## src/rtl/serial_transmitter.sv

```systemverilog
// ---------------------------------------------------------------------------
// serial_transmitter
//
// Sends one configuration byte per valid/ready handshake over a two-wire
// SCL/SDA link: START, eight data bits MSB first, an ACK slot in which SDA
// is released so the receiver can pull it low, then STOP. The result of the
// ACK slot is reported on ack_ok alongside a one-cycle done pulse.
//
// Parameters
//   HALF_PERIOD : clk cycles per SCL half-period (>= 1)
//   GAP         : idle clk cycles after a frame before the next byte is taken
//
// Ports
//   clk        in   single rising-edge clock
//   reset      in   synchronous, active-high
//   tx_valid   in   byte offered
//   tx_data    in   byte to send, bit 7 first
//   tx_ready   out  byte can be accepted this cycle
//   SCL        out  serial clock
//   SDA_Out    out  driven SDA value
//   SDA_Enable out  1 = SDA released (receiver may drive), 0 = SDA_Out drives
//   SDA_In     in   resolved SDA line, sampled at the end of the ACK slot
//   done       out  one-cycle pulse when a frame completes
//   ack_ok     out  1 = last frame was acknowledged; updates with done
// ---------------------------------------------------------------------------
module serial_transmitter #(
  parameter int HALF_PERIOD = 1,
  parameter int GAP         = 4
) (
  input  logic       clk,
  input  logic       reset,
  input  logic       tx_valid,
  input  logic [7:0] tx_data,
  output logic       tx_ready,
  output logic       SCL,
  output logic       SDA_Out,
  output logic       SDA_Enable,
  input  logic       SDA_In,
  output logic       done,
  output logic       ack_ok
);

  localparam int PW = (HALF_PERIOD > 1) ? $clog2(HALF_PERIOD) : 1;
  localparam int GW = (GAP > 0) ? $clog2(GAP + 1) : 1;
  localparam logic [PW-1:0] PhaseLast = PW'(HALF_PERIOD - 1);
  localparam logic [GW-1:0] GapLoad   = GW'(GAP);

  typedef enum logic [2:0] {
    IDLE, START, BIT_LO, BIT_HI, ACK_LO, ACK_HI, STOP_LO, STOP_HI
  } state_t;

  state_t          r_state;
  state_t          w_nextState;
  logic [PW-1:0]   r_phase;
  logic [2:0]      r_bitCnt;
  logic [7:0]      r_shift;
  logic [GW-1:0]   r_gap;
  logic            r_ackSample;
  logic            r_scl;
  logic            r_sdaOut;
  logic            r_sdaEn;
  logic            r_done;
  logic            r_ackOk;
  logic            r_ready;

  logic            w_phaseEnd;
  logic            w_accept;
  logic [7:0]      w_nextShift;
  logic [GW-1:0]   w_nextGap;
  logic            w_nextScl;
  logic            w_nextSdaOut;
  logic            w_nextSdaEn;
  logic            w_nextDone;
  logic            w_nextReady;

  // A phase ends on the last of its HALF_PERIOD cycles. r_ready is only ever
  // high in IDLE, so a handshake can never land in the middle of a frame.
  assign w_phaseEnd = (r_phase == PhaseLast);
  assign w_accept   = tx_valid & r_ready;

  // r_ready sits at 1 through reset because IDLE with an empty gap counter
  // is ready; gating it with the reset input keeps tx_ready low while reset
  // is held and lets it rise in the very first cycle after release.
  assign tx_ready   = r_ready & ~reset;
  assign SCL        = r_scl;
  assign SDA_Out    = r_sdaOut;
  assign SDA_Enable = r_sdaEn;
  assign done       = r_done;
  assign ack_ok     = r_ackOk;

  // State register plus every registered output. The outputs are loaded from
  // the decode of the next state, so they line up with r_state exactly while
  // still coming straight out of flops. Reset mid-frame drops the frame
  // without a done pulse and clears the acknowledge result.
  always_ff @(posedge clk) begin
    if (reset) begin
      r_state     <= IDLE;
      r_phase     <= '0;
      r_bitCnt    <= '0;
      r_shift     <= '0;
      r_gap       <= '0;
      r_ackSample <= 1'b0;
      r_scl       <= 1'b1;
      r_sdaOut    <= 1'b1;
      r_sdaEn     <= 1'b0;
      r_done      <= 1'b0;
      r_ackOk     <= 1'b0;
      r_ready     <= 1'b1;
    end else begin
      r_state  <= w_nextState;
      r_phase  <= (r_state == IDLE || w_phaseEnd) ? '0 : r_phase + PW'(1);
      r_shift  <= w_nextShift;
      r_gap    <= w_nextGap;
      r_scl    <= w_nextScl;
      r_sdaOut <= w_nextSdaOut;
      r_sdaEn  <= w_nextSdaEn;
      r_done   <= w_nextDone;
      r_ready  <= w_nextReady;
      if (w_accept) begin
        r_bitCnt <= '0;
      end else if (r_state == BIT_HI && w_phaseEnd) begin
        r_bitCnt <= r_bitCnt + 3'd1;
      end
      if (r_state == ACK_HI && w_phaseEnd) begin
        r_ackSample <= (SDA_In === 1'b0);
      end
      if (w_nextDone) begin
        r_ackOk <= r_ackSample;
      end
    end
  end

  // Next-state logic. Every non-idle state lasts one phase; the bit counter
  // reaching 7 at the end of BIT_HI means all eight bits have gone out.
  always_comb begin
    w_nextState = r_state;
    case (r_state)
      IDLE:    if (w_accept)   w_nextState = START;
      START:   if (w_phaseEnd) w_nextState = BIT_LO;
      BIT_LO:  if (w_phaseEnd) w_nextState = BIT_HI;
      BIT_HI:  if (w_phaseEnd) w_nextState = (r_bitCnt == 3'd7) ? ACK_LO : BIT_LO;
      ACK_LO:  if (w_phaseEnd) w_nextState = ACK_HI;
      ACK_HI:  if (w_phaseEnd) w_nextState = STOP_LO;
      STOP_LO: if (w_phaseEnd) w_nextState = STOP_HI;
      STOP_HI: if (w_phaseEnd) w_nextState = IDLE;
      default: w_nextState = IDLE;
    endcase
  end

  // Datapath next values. The byte is latched on the handshake and shifted
  // left as each BIT_HI phase closes, so bit 7 of the shift register is
  // always the bit currently on the wire. The gap counter is loaded as the
  // frame finishes and drains while idle.
  always_comb begin
    w_nextShift = r_shift;
    w_nextGap   = r_gap;
    if (w_accept) begin
      w_nextShift = tx_data;
    end else if (r_state == BIT_HI && w_phaseEnd) begin
      w_nextShift = {r_shift[6:0], 1'b0};
    end
    if (r_state == STOP_HI && w_phaseEnd) begin
      w_nextGap = GapLoad;
    end else if (r_state == IDLE && r_gap != '0) begin
      w_nextGap = r_gap - GW'(1);
    end
  end

  // Output decode of the state being entered. SDA only moves while SCL is
  // low, except for the START fall and STOP rise that happen with SCL high.
  // In the ACK slot the line is released and SDA_Out is parked high.
  always_comb begin
    w_nextScl    = 1'b1;
    w_nextSdaOut = 1'b1;
    w_nextSdaEn  = 1'b0;
    w_nextDone   = (r_state == STOP_HI) && w_phaseEnd;
    w_nextReady  = (w_nextState == IDLE) && (w_nextGap == '0);
    case (w_nextState)
      START: begin
        w_nextSdaOut = 1'b0;
      end
      BIT_LO: begin
        w_nextScl    = 1'b0;
        w_nextSdaOut = w_nextShift[7];
      end
      BIT_HI: begin
        w_nextSdaOut = w_nextShift[7];
      end
      ACK_LO: begin
        w_nextScl   = 1'b0;
        w_nextSdaEn = 1'b1;
      end
      ACK_HI: begin
        w_nextSdaEn = 1'b1;
      end
      STOP_LO: begin
        w_nextScl    = 1'b0;
        w_nextSdaOut = 1'b0;
      end
      STOP_HI: begin
        w_nextSdaOut = 1'b0;
      end
      default: begin
        w_nextScl    = 1'b1;
        w_nextSdaOut = 1'b1;
      end
    endcase
  end

endmodule
```

## config.mk

```make
export PLATFORM = asap7
export DESIGN_NAME = serial_transmitter
export DESIGN_NICKNAME = d
export VERILOG_FILES = /design/src/rtl/serial_transmitter.sv
export SDC_FILE = /design/constraint.sdc
export NUM_CORES = 1
export LEC_CHECK = 0
export ABC_CLOCK_PERIOD_IN_PS = 650
export BUFFER_PORTS_ARGS = -buffer_cell BUFx2_ASAP7_75t_R
export CAP_MARGIN = 25
export CORE_MARGIN = 0.5
export CORE_UTILIZATION = 59
export CORNER = WC
export CTS_CLUSTER_DIAMETER = 15
export DETAILED_ROUTE_END_ITERATION = 7
export PLACE_DENSITY = 0.9
export SETUP_SLACK_MARGIN = 20.0
export SYNTH_ARGS = -nofsm -noshare
export SYNTH_HDL_FRONTEND = slang
export SYNTH_SLANG_ARGS = --single-unit
```

## constraint.sdc

```tcl
# times in ps, capacitances in fF
create_clock -name clk -period 650 [get_ports clk]
set_input_delay 65 -clock clk [delete_from_list [all_inputs] [get_ports clk]]
set_output_delay 65 -clock clk [all_outputs]
set_load 1 [all_outputs]
```

## Yosys cells after proc, flatten, opt, wreduce, memory -nomap -nowiden

Cells that the tools add are included.
W data, S select, Z words.

| cells by class | value |
|---|---|
| add/subtract/negate cells | 3 |
| equality and inequality tests | 16 |
| mux-type cells | 17 |
| bitwise gates (word level) | 4 |
| reduce and logical (&&, ||, !) cells | 17 |

Operator list:

| operator | count |
|---|---|
| $mux W3 | 11 |
| $eq A3 B3 Y1 const B | 9 |
| $pmux W3 S8 | 1 |
| $mux W8 | 2 |
| $eq A3 B2 Y1 const B | 4 |
| $logic_not A3 Y1 | 3 |
| $reduce_or A2 Y1 | 4 |
| $eq A3 B1 Y1 const B | 2 |
| $reduce_or A3 Y1 | 2 |
| $logic_and A1 B1 Y1 | 5 |
| $add A3 B1 Y3 const B | 1 |
| $reduce_bool A3 Y1 | 1 |
| $sub A3 B1 Y3 const B | 1 |
| $and A1 B1 Y1 | 2 |
| $mux W1 | 2 |
| $not A1 Y1 | 2 |
| $pmux W1 S2 | 1 |
| $reduce_bool A2 Y1 | 1 |
| $add A1 B1 Y1 const B | 1 |
| $eqx A1 B1 Y1 const B | 1 |
| $logic_or A1 B1 Y1 | 1 |

| storage, ports and cells | value |
|---|---|
| bits in registers | 25 |
| bits of input ports | 12 |
| output and inout port bits | 6 |
| logic and storage cells | 70 |

## Longest topological paths before layout

Gate-level depths: netlist of run 1.

| depth | value |
|---|---|
| depth in word-level cells | 7 |
| gate-level depth with buffers | 7 |
| mapped depth without buffers | 5 |

## Worst setup path after synthesis of run 1

Ideal clock, no wire load.

| path | value |
|---|---|
| path type | flip-flop to flip-flop |
| from | reg r_state[2] |
| to | reg r_bitCnt[2] |
| setup time | 26.8 ps |
| arrival time | 359.8 ps |
| data required time | 623.2 ps |
| setup slack | 263.3 ps |
| stages on the path, launching flop included | 8 |
| clock period less this slack | 386.7 ps |
| cell sequence | DFFHQNx1 -> INVx2 -> OR4x1 -> BUFx6f -> OR3x1 -> NAND2x1 -> OA211x2 -> BUFx6f |

| on the way | value |
|---|---|
| longest elaborated chain between the ends | 2 |

RTL lines:

| what | line | source |
|---|---|---|
| start, declared | 52 | `state_t r_state;` |
| start signal, assigned | 110 | `r_state <= w_nextState;` |
| $eq A3 B2 Y1 | 121 | `end else if (r_state == BIT_HI && w_phaseEnd) begin` |
| $logic_and A1 B1 Y1 | 121 |  |
| end signal, assigned | 122 | `r_bitCnt <= r_bitCnt + 3'd1;` |
| end, declared | 55 | `logic [2:0] r_bitCnt;` |

Every way passes these cells.
A chain may end at the register's enable or synchronous reset.

## Final worst setup path of run 1

Ends and elaborated chain as after synthesis.

==> results of run 1 <==
## state kept, by name (all words and copies together) (netlist names)
name and cells:
r_state 3, done 1, SCL 1, SDA_Enable 1, ack_ok 1, r_gap 3, r_phase 1, r_ackSample 1
r_ready 1, r_bitCnt 3, r_shift 8, SDA_Out 1
## cell type report
type | count | area [sq um]
Timing Repair Buffer | 17 | 1.24
Tap cell | 40 | 1.17
Fill cell | 154 | 9.72
Inverter | 23 | 1.04
Clock buffer | 4 | 0.292
Tie cell | 1 | 0.0437
Sequential cell | 25 | 7.29
Multi-Input combinational cell | 84 | 8.37
## through the flow
stage | instances | power (mW) | area [sq um] | hold WS, ps
after floorplan | 143 | 0.0509 | 17.7 | 99.2
after global placement | 190 | 0.0522 | 19.1 | 104
after detailed placement | 190 | 0.0525 | 19.1 | 105
after CTS | 194 | 0.0664 | 19.4 | 24.5
after global routing | 194 | 0.0680 | 19.4 | 23.4
final | 194 | 0.0662 | 19.4 | 25.5
## worst max path at each step
stage	slack (ps)	start	cells past startpoint	endpoint
after floorplan	263	r_state[2]	7	r_bitCnt[2]
after global placement	225	r_state[2]	5	r_bitCnt[2]
after detailed placement	217	r_state[2]	5	r_bitCnt[2]
after CTS	205	r_state[2]	5	r_bitCnt[2]
after global routing	192	r_state[2]	5	r_bitCnt[2]
final	199	r_state[2]	5	r_bitCnt[2]
## logic make-up (layout without fill, tap and decap cells)
family          Yosys count  in the layout  synth area share
simple gates             48             48             0.241
compound gates           35             35             0.222
buf+inv                  33             44             0.114
flops                    25             25             0.411
other cells               1              1           0.00247
xor+xnor                  1              1           0.00905
## per-layer routing
layer | vias up | GRT usage | routed length [microns]
M6 | 0 | 0 | 0
M3 | 78 | 0.158 | 118
M1 | 492 | - | -
M5 | 0 | 0.0381 | 10
M4 | 16 | 0.0191 | 24
M2 | 644 | 0.190 | 101
M7 | - | 0 | 0
## power groups by stage
stage,combinational (mW),sequential [mW],clock (mW)
floorplan,0.0105,0.0404,0
global route,0.0121,0.0397,0.0161
CTS,0.0115,0.0395,0.0154
global placement,0.0113,0.0409,0
finish,0.0115,0.0395,0.0152
detailed placement,0.0115,0.0410,0
## synth_stat cells (all sizes together)
cell type  count  area (sq um)
AND2           8         0.700
AND3          14          1.22
AND5           1         0.117
AO21           4         0.350
AO221          1         0.146
AO31           1         0.233
AOI21          1         0.117
BUF           10         0.991
DFFHQN        25          7.29
INV           23          1.04
NAND2         11         0.962
NOR2           6         0.525
OA21          12          1.22
OA211         11          1.28
OAI21          5         0.583
OR3            5         0.437
OR4            3         0.306
TIELO          1        0.0437
XOR2           1         0.160
## critical path: stages (launching register included)
cell and delay [ps]:
DFFHQNx1 129, INVx2 31, OR4x1 134, OR3x1 73, NAND2x1 18, OA211x2 40
==> impl_metrics.toml, run 1 <==
[yosys]
ys_ff_latch = 25
yosysWarnings = 1
synth_cell_type_count = 22
synth_nets = 155
syn_avg_cell_area_sq_um = 0.124
syn-cell-area_sq_um = 17.7
syn_inst = 143
yosysSeqAreaShare = 0.411

[power]
p_comb_frac = 0.174
intPower_mw = 0.0487
p_switching_mw = 0.0173
power_frac_clock = 0.229
cellPowerDensity_nw_per_um2 = 3410
p_sw_frac = 0.261
power.leakage_nw = 237
peakVddDrop_uv = 2310
pwr-share-seq = 0.597

[routing]
final_antenna_net_count = 0
drtIter0Drc = 36
drc = 0
vias = 1230
routed_wl_microns = 255
drt_first_pass_iters = 2
wl_per_cell_microns = 1.31
post_drt_via_cell_ratio = 6.34

[cts]
cts_buffers = 3
insertion_delay_ps = 75
cts_resized = 0
h-tree-depth = 1
cts_tree = "built"
clock_sinks = 25
root_buffer = "BUFx2"
clk_transition_reported_paths_ps = 65
cts.path.max_buffers = 2
holdBufCountCts = 0
post-cts-setup-buffers = 0

[place]
preCtsSetupSlack_ps = 217
place.gp.congestion = 0.483
hpwl_microns = 188
portBuffers = 17

[timing]
post-route-min-period_ps = 451
worst_slew_pin_slew_ps = 229
slew_headroom = 0.283
clock_skew_ps = 8.94
grt_setup_unrepaired = "false"
hold_viol_final = 0
fmax_ghz = 2.22
drv_slew = 0
setup_tns_ps = 0
min_period_over_period = 0.694
setup_viol = 0
setup_ws_ps = 199

[setup_path]
cp.arrival_ps = 503
path_class = "reg2reg"
r2r_cells = 5
crit_fanout = 19
crit_required_ps = 702
r2r_start = "r_state[2]"
worstSetupStartpointType = "flop"
rr_endpoint = "r_bitCnt[2]"
worstSetupEndpointType = "flop"
r2r_slack_ps = 199

[cells_and_area]
areaGrowthSynthToFinish_pct = 9.62
drive_gt1_frac = 0.364
antenna_cells = 0
fin_util = 0.667
final_common_cell = "DFFHQNx1"
nets = 167
layout_common_cells = "DFFHQNx1, INVx1, BUFx2"

[global_routing]
grt_max_degree = 20
grt_usage = 0.0822
grt_pass1_wl_microns = 442
grt_pass1_vias = 1103
overflow = 0

[hold_path]
hp-class = "in2reg"
min_path_cells = 2
hold_end = "SCL"
holdCritStartpoint = "reset"

[run_status]
status = "complete, no violations"

[job]
maxCapViolCount = 0

[die]
dieArea_sq_um = 42.0
num_rows = 20
ios = 18
dieHeight_microns = 6.48
initial_core_util = 0.608
core_sq_um = 29.2
die_w_microns = 6.48
No activity file was read; power rests on OpenSTA's default activity.
==> run 2: changes to the inputs <==
--- a/config.mk
+++ b/config.mk
@@ -5,15 +5,16 @@
 export SDC_FILE = /design/constraint.sdc
 export NUM_CORES = 1
 export LEC_CHECK = 0
-export ABC_CLOCK_PERIOD_IN_PS = 650
+export ABC_AREA = 1
+export ABC_CLOCK_PERIOD_IN_PS = 460
 export BUFFER_PORTS_ARGS = -buffer_cell BUFx2_ASAP7_75t_R
 export CAP_MARGIN = 25
 export CORE_MARGIN = 0.5
-export CORE_UTILIZATION = 59
+export CORE_UTILIZATION = 57
 export CORNER = WC
 export CTS_CLUSTER_DIAMETER = 15
 export DETAILED_ROUTE_END_ITERATION = 7
-export PLACE_DENSITY = 0.9
+export PLACE_DENSITY = 0.87
 export SETUP_SLACK_MARGIN = 20.0
 export SYNTH_ARGS = -nofsm -noshare
 export SYNTH_HDL_FRONTEND = slang
==> constraint.sdc (replaced) <==
# times in ps, capacitances in fF
create_clock -name clk -period 460 [get_ports clk]
set_input_delay 46 -clock clk [delete_from_list [all_inputs] [get_ports clk]]
set_output_delay 46 -clock clk [all_outputs]
set_load 1 [all_outputs]
==> run 2 against run 1 <==
Clock power grew 39%. Combinational power rose by 150%. Fmax increased by 17%. Synthesized cell count increased by 2.1%. Non-clock buffer count up 7. Sequential power up 50%. Routed wire length up 1.6%. Largest cell class unchanged.
==> impl_metrics.toml, run 2 <==
[cells_and_area]
layout_common_cells = "BUFx2, DFFHQNx1, INVx1"
drive_gt1_frac = 0.275
largest-register = "r_shift"
antenna_cells = 0
nets = 180
areaGrowthSynthToFinish_pct = 14.0
largest_reg_flops = 8
final_common_cell = "BUFx2"

[power]
power_frac_clock = 0.195
p_comb_frac = 0.260
cellPowerDensity_nw_per_um2 = 5030
intPower_mw = 0.0746
power.leakage_nw = 233
power_mw = 0.109
p_switching_mw = 0.0340
p_sw_frac = 0.312
peakVddDrop_uv = 3420
pwr-share-seq = 0.545

[setup_path]
crit_family = "simple AND/OR/NAND/NOR gates"
crit_slowest_cell = "DFFHQNx1"
crit_fanout = 15
worst-path-buf-inv = 2
worstSetupStartpointType = "flop"
path_class = "reg2reg"
path_cells = "INVx2, NAND3x2, NOR2x2, INVx1, NAND2x1, AND3x1"
critical-path-max-stage-delay_ps = 128
r2r_cells = 6
crit_required_ps = 512
path_depth = 6
worstSetupEndpointType = "flop"
cp.arrival_ps = 437

[yosys]
ys_ff_latch = 25
yosysSeqAreaShare = 0.384
synth_xor_area_frac = 0.0169
synth_cell_type_count = 27
yosysWarnings = 1
synth_area_leader_cell = "DFFHQNx1"
postSynth.asyncResetShare = 0
synth_common_cells = "DFFHQNx1, INVx1, AOI21x1, NOR2x1, NAND2x1"
synth_compound_area_frac = 0.189
synth_nets = 158
synthAdderAreaFrac = 0
synth_area_leaders = "DFFHQNx1, AOI21x1, NOR2x1, NAND2x1, INVx1"
synth_comb_area_leader = "simple AND/OR/NAND/NOR gates"
yosysMostFrequentCell = "DFFHQNx1"
synthFlopType = "DFFHQNx1"
synth_top_area_share = 0.384
syn_inst = 146
synth-simple-area-share = 0.317
syn-cell-area_sq_um = 19.0
syn_avg_cell_area_sq_um = 0.130

[global_routing]
overflow = 0
grt_usage = 0.0796
grt_pass1_vias = 1118
grt_pass1_wl_microns = 449
grt_max_degree = 16

[die]
dieHeight_microns = 6.77
num_rows = 21
core_sq_um = 32.5
dieArea_sq_um = 45.8
die_w_microns = 6.77
initial_core_util = 0.585
ios = 18

[cts]
post-cts-setup-buffers = 0
insertion_delay_ps = 72
h-tree-depth = 1
cts_buffers = 3
clock_sinks = 25
clk_transition_reported_paths_ps = 63
root_buffer = "BUFx2"
cts_tree = "built"
cts.path.max_buffers = 2

[routing]
drt_first_pass_iters = 3
drc = 0
wl_per_cell_microns = 1.24
routed_wl_microns = 259
post_drt_via_cell_ratio = 5.60
final_antenna_net_count = 0
vias = 1170
drtIter0Drc = 23

[timing]
drv_slew = 0
setup_viol = 0
finalHoldWorstSlack_ps = 7.84
hold_viol_final = 0
grt_setup_unrepaired = "false"
worst_slew_pin_slew_ps = 131
fmax_ghz = 2.60
min_period_over_period = 0.836
clock_skew_ps = 6.98
post-route-min-period_ps = 385
setup_tns_ps = 0
slew_headroom = 0.591

[place]
place.gp.congestion = 0.475
portBuffers = 17
hpwl_microns = 210

[run_status]
status = "complete, no violations"

[job]
maxCapViolCount = 0

[hold_path]
hp-class = "in2reg"
min_path_cells = 3
==> run 2: cell count changes after synthesis, sizes merged, moves of 3 or more <==
cell	before	now
NOR2	6	16
BUF	10	7
AND2	8	5
AND3	14	7
NAND3	0	6
AOI21	1	14
OR4	3	0
OA21	12	1
AOI22	0	4
OA211	11	1
==> run 2: kinds of logic (layout without fill, tap and decap cells) <==
kind of cell    count (synthesis)  count (layout)
compound gates                 30              30
other cells                     1               1
buf+inv                        31              52
flops                          25              25
simple gates                   57              57
xor+xnor                        2               2
==> run 2: repair_timing <==
item,4_1_cts,5_1_grt
hold buffers,6,0
resized for setup,0,0
hold endpoints to repair,6,0
==> run 2: metal layers <==
layer  track usage  up-vias  routed length (microns)
M7               0        -                        0
M6               0        0                        0
M5          0.0210        0                        6
M4          0.0183       10                       16
M3           0.181       44                      142
M2           0.165      611                       93
M1               -      505                        -
==> run 2: final timing paths <==
check	from	slack, ps	endpoint
worst min register to register	r_ackSample	92	ack_ok
worst max-delay path	r_state[0]	75	r_bitCnt[0]
worst max register to register	r_state[0]	75	r_bitCnt[0]
worst min-delay path	tx_data[6]	8	r_shift[6]
==> run 2: layout make-up <==
cell class / count / area, sq um
Sequential cell: 25 / 7.29
Tie cell: 1 / 0.0437
Tap cell: 42 / 1.22
Clock buffer: 4 / 0.292
Timing Repair Buffer: 24 / 1.75
Multi-Input combinational cell: 89 / 9.93
Fill cell: 155 / 10.8
Inverter: 24 / 1.11
==> run 2: worst reg2reg max path, stage by stage (launching register included) <==
cell      delay [ps]
DFFHQNx1         128
INVx2             42
NAND3x2           35
NOR2x2            58
INVx1             40
NAND2x1           23
AND3x1            40
==> run 2: per-stage QoR <==
step	worst slack, ps	instance area, sq um	util	instances
2_1_floorplan	107	19.0	-	146
3_3_place_gp	91.1	20.9	0.644	199
3_5_place_dp	81.3	20.9	0.644	199
4_1_cts	77.1	21.6	0.667	209
5_1_grt	59.5	21.6	0.667	209
6_report	75.3	21.6	0.667	209
==> run 2: power by group through the flow <==
| stage | Clock, mW | Sequential [mW] | Combinational, mW |
|---|---|---|---|
| after floorplan | 0 | 0.0612 | 0.0242 |
| after global placement | 0 | 0.0614 | 0.0275 |
| after detailed placement | 0 | 0.0614 | 0.0278 |
| after CTS | 0.0220 | 0.0593 | 0.0285 |
| after global routing | 0.0232 | 0.0595 | 0.0299 |
| final | 0.0212 | 0.0593 | 0.0284 |
==> run 3: changes to the inputs <==
--- a/config.mk
+++ b/config.mk
@@ -6,7 +6,7 @@
 export NUM_CORES = 1
 export LEC_CHECK = 0
 export ABC_AREA = 1
-export ABC_CLOCK_PERIOD_IN_PS = 460
+export ABC_CLOCK_PERIOD_IN_PS = 390
 export BUFFER_PORTS_ARGS = -buffer_cell BUFx2_ASAP7_75t_R
 export CAP_MARGIN = 25
 export CORE_MARGIN = 0.5
==> constraint.sdc (replaced) <==
# times in ps, capacitances in fF
create_clock -name clk -period 390 [get_ports clk]
set_input_delay 39 -clock clk [delete_from_list [all_inputs] [get_ports clk]]
set_output_delay 39 -clock clk [all_outputs]
set_load 1 [all_outputs]
==> run 3 against run 2 <==
Sequential power rose by 15%. Worst hold slack got worse by 6.6 ps. Die area did not move. Total power rose by 21%. Critical path type unchanged. Largest cell class unchanged. Utilization rose by 3.1 points. Critical path depth rose by 1. Worst setup slack got worse by 39 ps. Highest routed layer unchanged. Flip-flop and latch count did not move. Largest power group unchanged.
==> impl_metrics.toml, run 3 (synthesis results as in run 2) <==
[run_status]
status = "complete, no violations"

[global_routing]
grt_usage = 0.0853
overflow = 0
grt_pass1_wl_microns = 477
grt_pass1_vias = 1194
grt_max_degree = 19

[setup_path]
crit_slowest_cell = "DFFHQNx1"
crit_family = "simple AND/OR/NAND/NOR gates"
path_cells = "BUFx6f, INVx2, NAND3x2, NOR2x2, INVx1, NAND2x1, AND3x1"
cp.arrival_ps = 406
path_class = "reg2reg"
critical-path-max-stage-delay_ps = 93
crit_fanout = 15
worstSetupEndpointType = "flop"
worst-path-buf-inv = 3
crit_required_ps = 443
worstSetupStartpointType = "flop"

[power]
power_frac_clock = 0.192
p_sw_frac = 0.314
pwr-share-seq = 0.518
power_mw = 0.132
p_comb_frac = 0.290
power.leakage_nw = 254
p_switching_mw = 0.0415
cellPowerDensity_nw_per_um2 = 5840
intPower_mw = 0.0904
peakVddDrop_uv = 4270

[timing]
min_period_over_period = 0.906
finalHoldWorstSlack_ps = 1.29
worst_slew_pin_slew_ps = 94.1
slew_headroom = 0.706
setup_ws_ps = 36.5
clock_skew_ps = 7.07
post-route-min-period_ps = 353
drv_slew = 0
grt_setup_unrepaired = "true"
hold_viol_final = 0
setup_tns_ps = 0
fmax_ghz = 2.83
setup_viol = 0

[die]
core_sq_um = 32.5
initial_core_util = 0.585
dieArea_sq_um = 45.8
dieHeight_microns = 6.77
ios = 18
num_rows = 21
die_w_microns = 6.77

[routing]
wl_m2_microns = 102
wl_m3_microns = 157
drt_first_pass_iters = 3
final_antenna_net_count = 0
drc = 0
post_drt_via_cell_ratio = 5.56
vias = 1223
drtIter0Drc = 31
routed_wl_microns = 278
wl_per_cell_microns = 1.26
routed-wl-m4_microns = 11

[job]
maxCapViolCount = 0

[cts]
clock_sinks = 25
cts.path.max_buffers = 2
cts_buffers = 3
clk_transition_reported_paths_ps = 64
h-tree-depth = 1
insertion_delay_ps = 73
root_buffer = "BUFx2"
cts_tree = "built"

[cells_and_area]
final_common_cell = "BUFx2"
antenna_cells = 0
layout_common_cells = "BUFx2, DFFHQNx1, INVx1"
instances_no_fill = 220
largest-register = "r_shift"
drive_gt1_frac = 0.320
nets = 191
largest_reg_flops = 8
areaGrowthSynthToFinish_pct = 19.2

[place]
hpwl_microns = 217
place.gp.congestion = 0.473
portBuffers = 17
preCtsSetupSlack_ps = 16.5
placed_cells = 201

[hold_path]
hp-class = "in2reg"
-- run 3: metrics by stage --
step | area (sq um) | utilization
floorplan | 19.0 | -
global placement | 21.1 | 0.649
detailed placement | 21.1 | 0.649
CTS | 22.2 | 0.684
global route | 22.6 | 0.697
finish | 22.6 | 0.697
-- run 3: layout make-up --
cell class              count  area [sq um]
clock buffers               4         0.292
repair buffers             35          2.74
flip-flops and latches     25          7.29
inverters                  24          1.11
well taps                  42          1.22
multi-input cells          89          9.93
fillers                   153          9.83
tie cells                   1        0.0437
-- run 3: power groups by stage --
stage	Sequential (mW)	Clock [mW]	Combinational (mW)
after detailed placement	0.0725	0	0.0332
after global placement	0.0724	0	0.0325
after CTS	0.0686	0.0255	0.0376
after floorplan	0.0721	0	0.0285
after global routing	0.0687	0.0270	0.0401
final	0.0684	0.0254	0.0383
-- run 3: path summary, 6_finish.rpt --
kind / end / depth (start not counted) / startpoint / slack, ps
setup / recovery: r_bitCnt[0] / 7 / r_state[0] / 37
setup reg to reg: r_bitCnt[0] / 7 / r_state[0] / 37
hold reg to reg: ack_ok / 2 / r_ackSample / 90
hold / removal: r_shift[6] / 3 / tx_data[6] / 1
-- run 3: routing by layer --
layer | vias to the layer above | GRT usage | share of wire
M3 | 37 | 0.203 | 0.56
M1 | 527 | - | -
M4 | 10 | 0.0164 | 0.040
M6 | 0 | 0 | 0
M7 | - | 0 | 0
M5 | 0 | 0.0210 | 0.022
M2 | 649 | 0.171 | 0.37
-- run 3: tightest hold or removal path, cell delays in order --
cell      delay [ps]
BUFx2             24
NAND2x1           17
AOI211x1          24
-- run 3: what timing repair did --
item	4_1_cts	5_1_grt
hold buffers	7	0
endpoints found under the setup margin	11	4
gates resized for setup	0	0
hold endpoints to repair	9	0
pin swaps	1	1
gates cloned	0	0
setup buffers	3	5
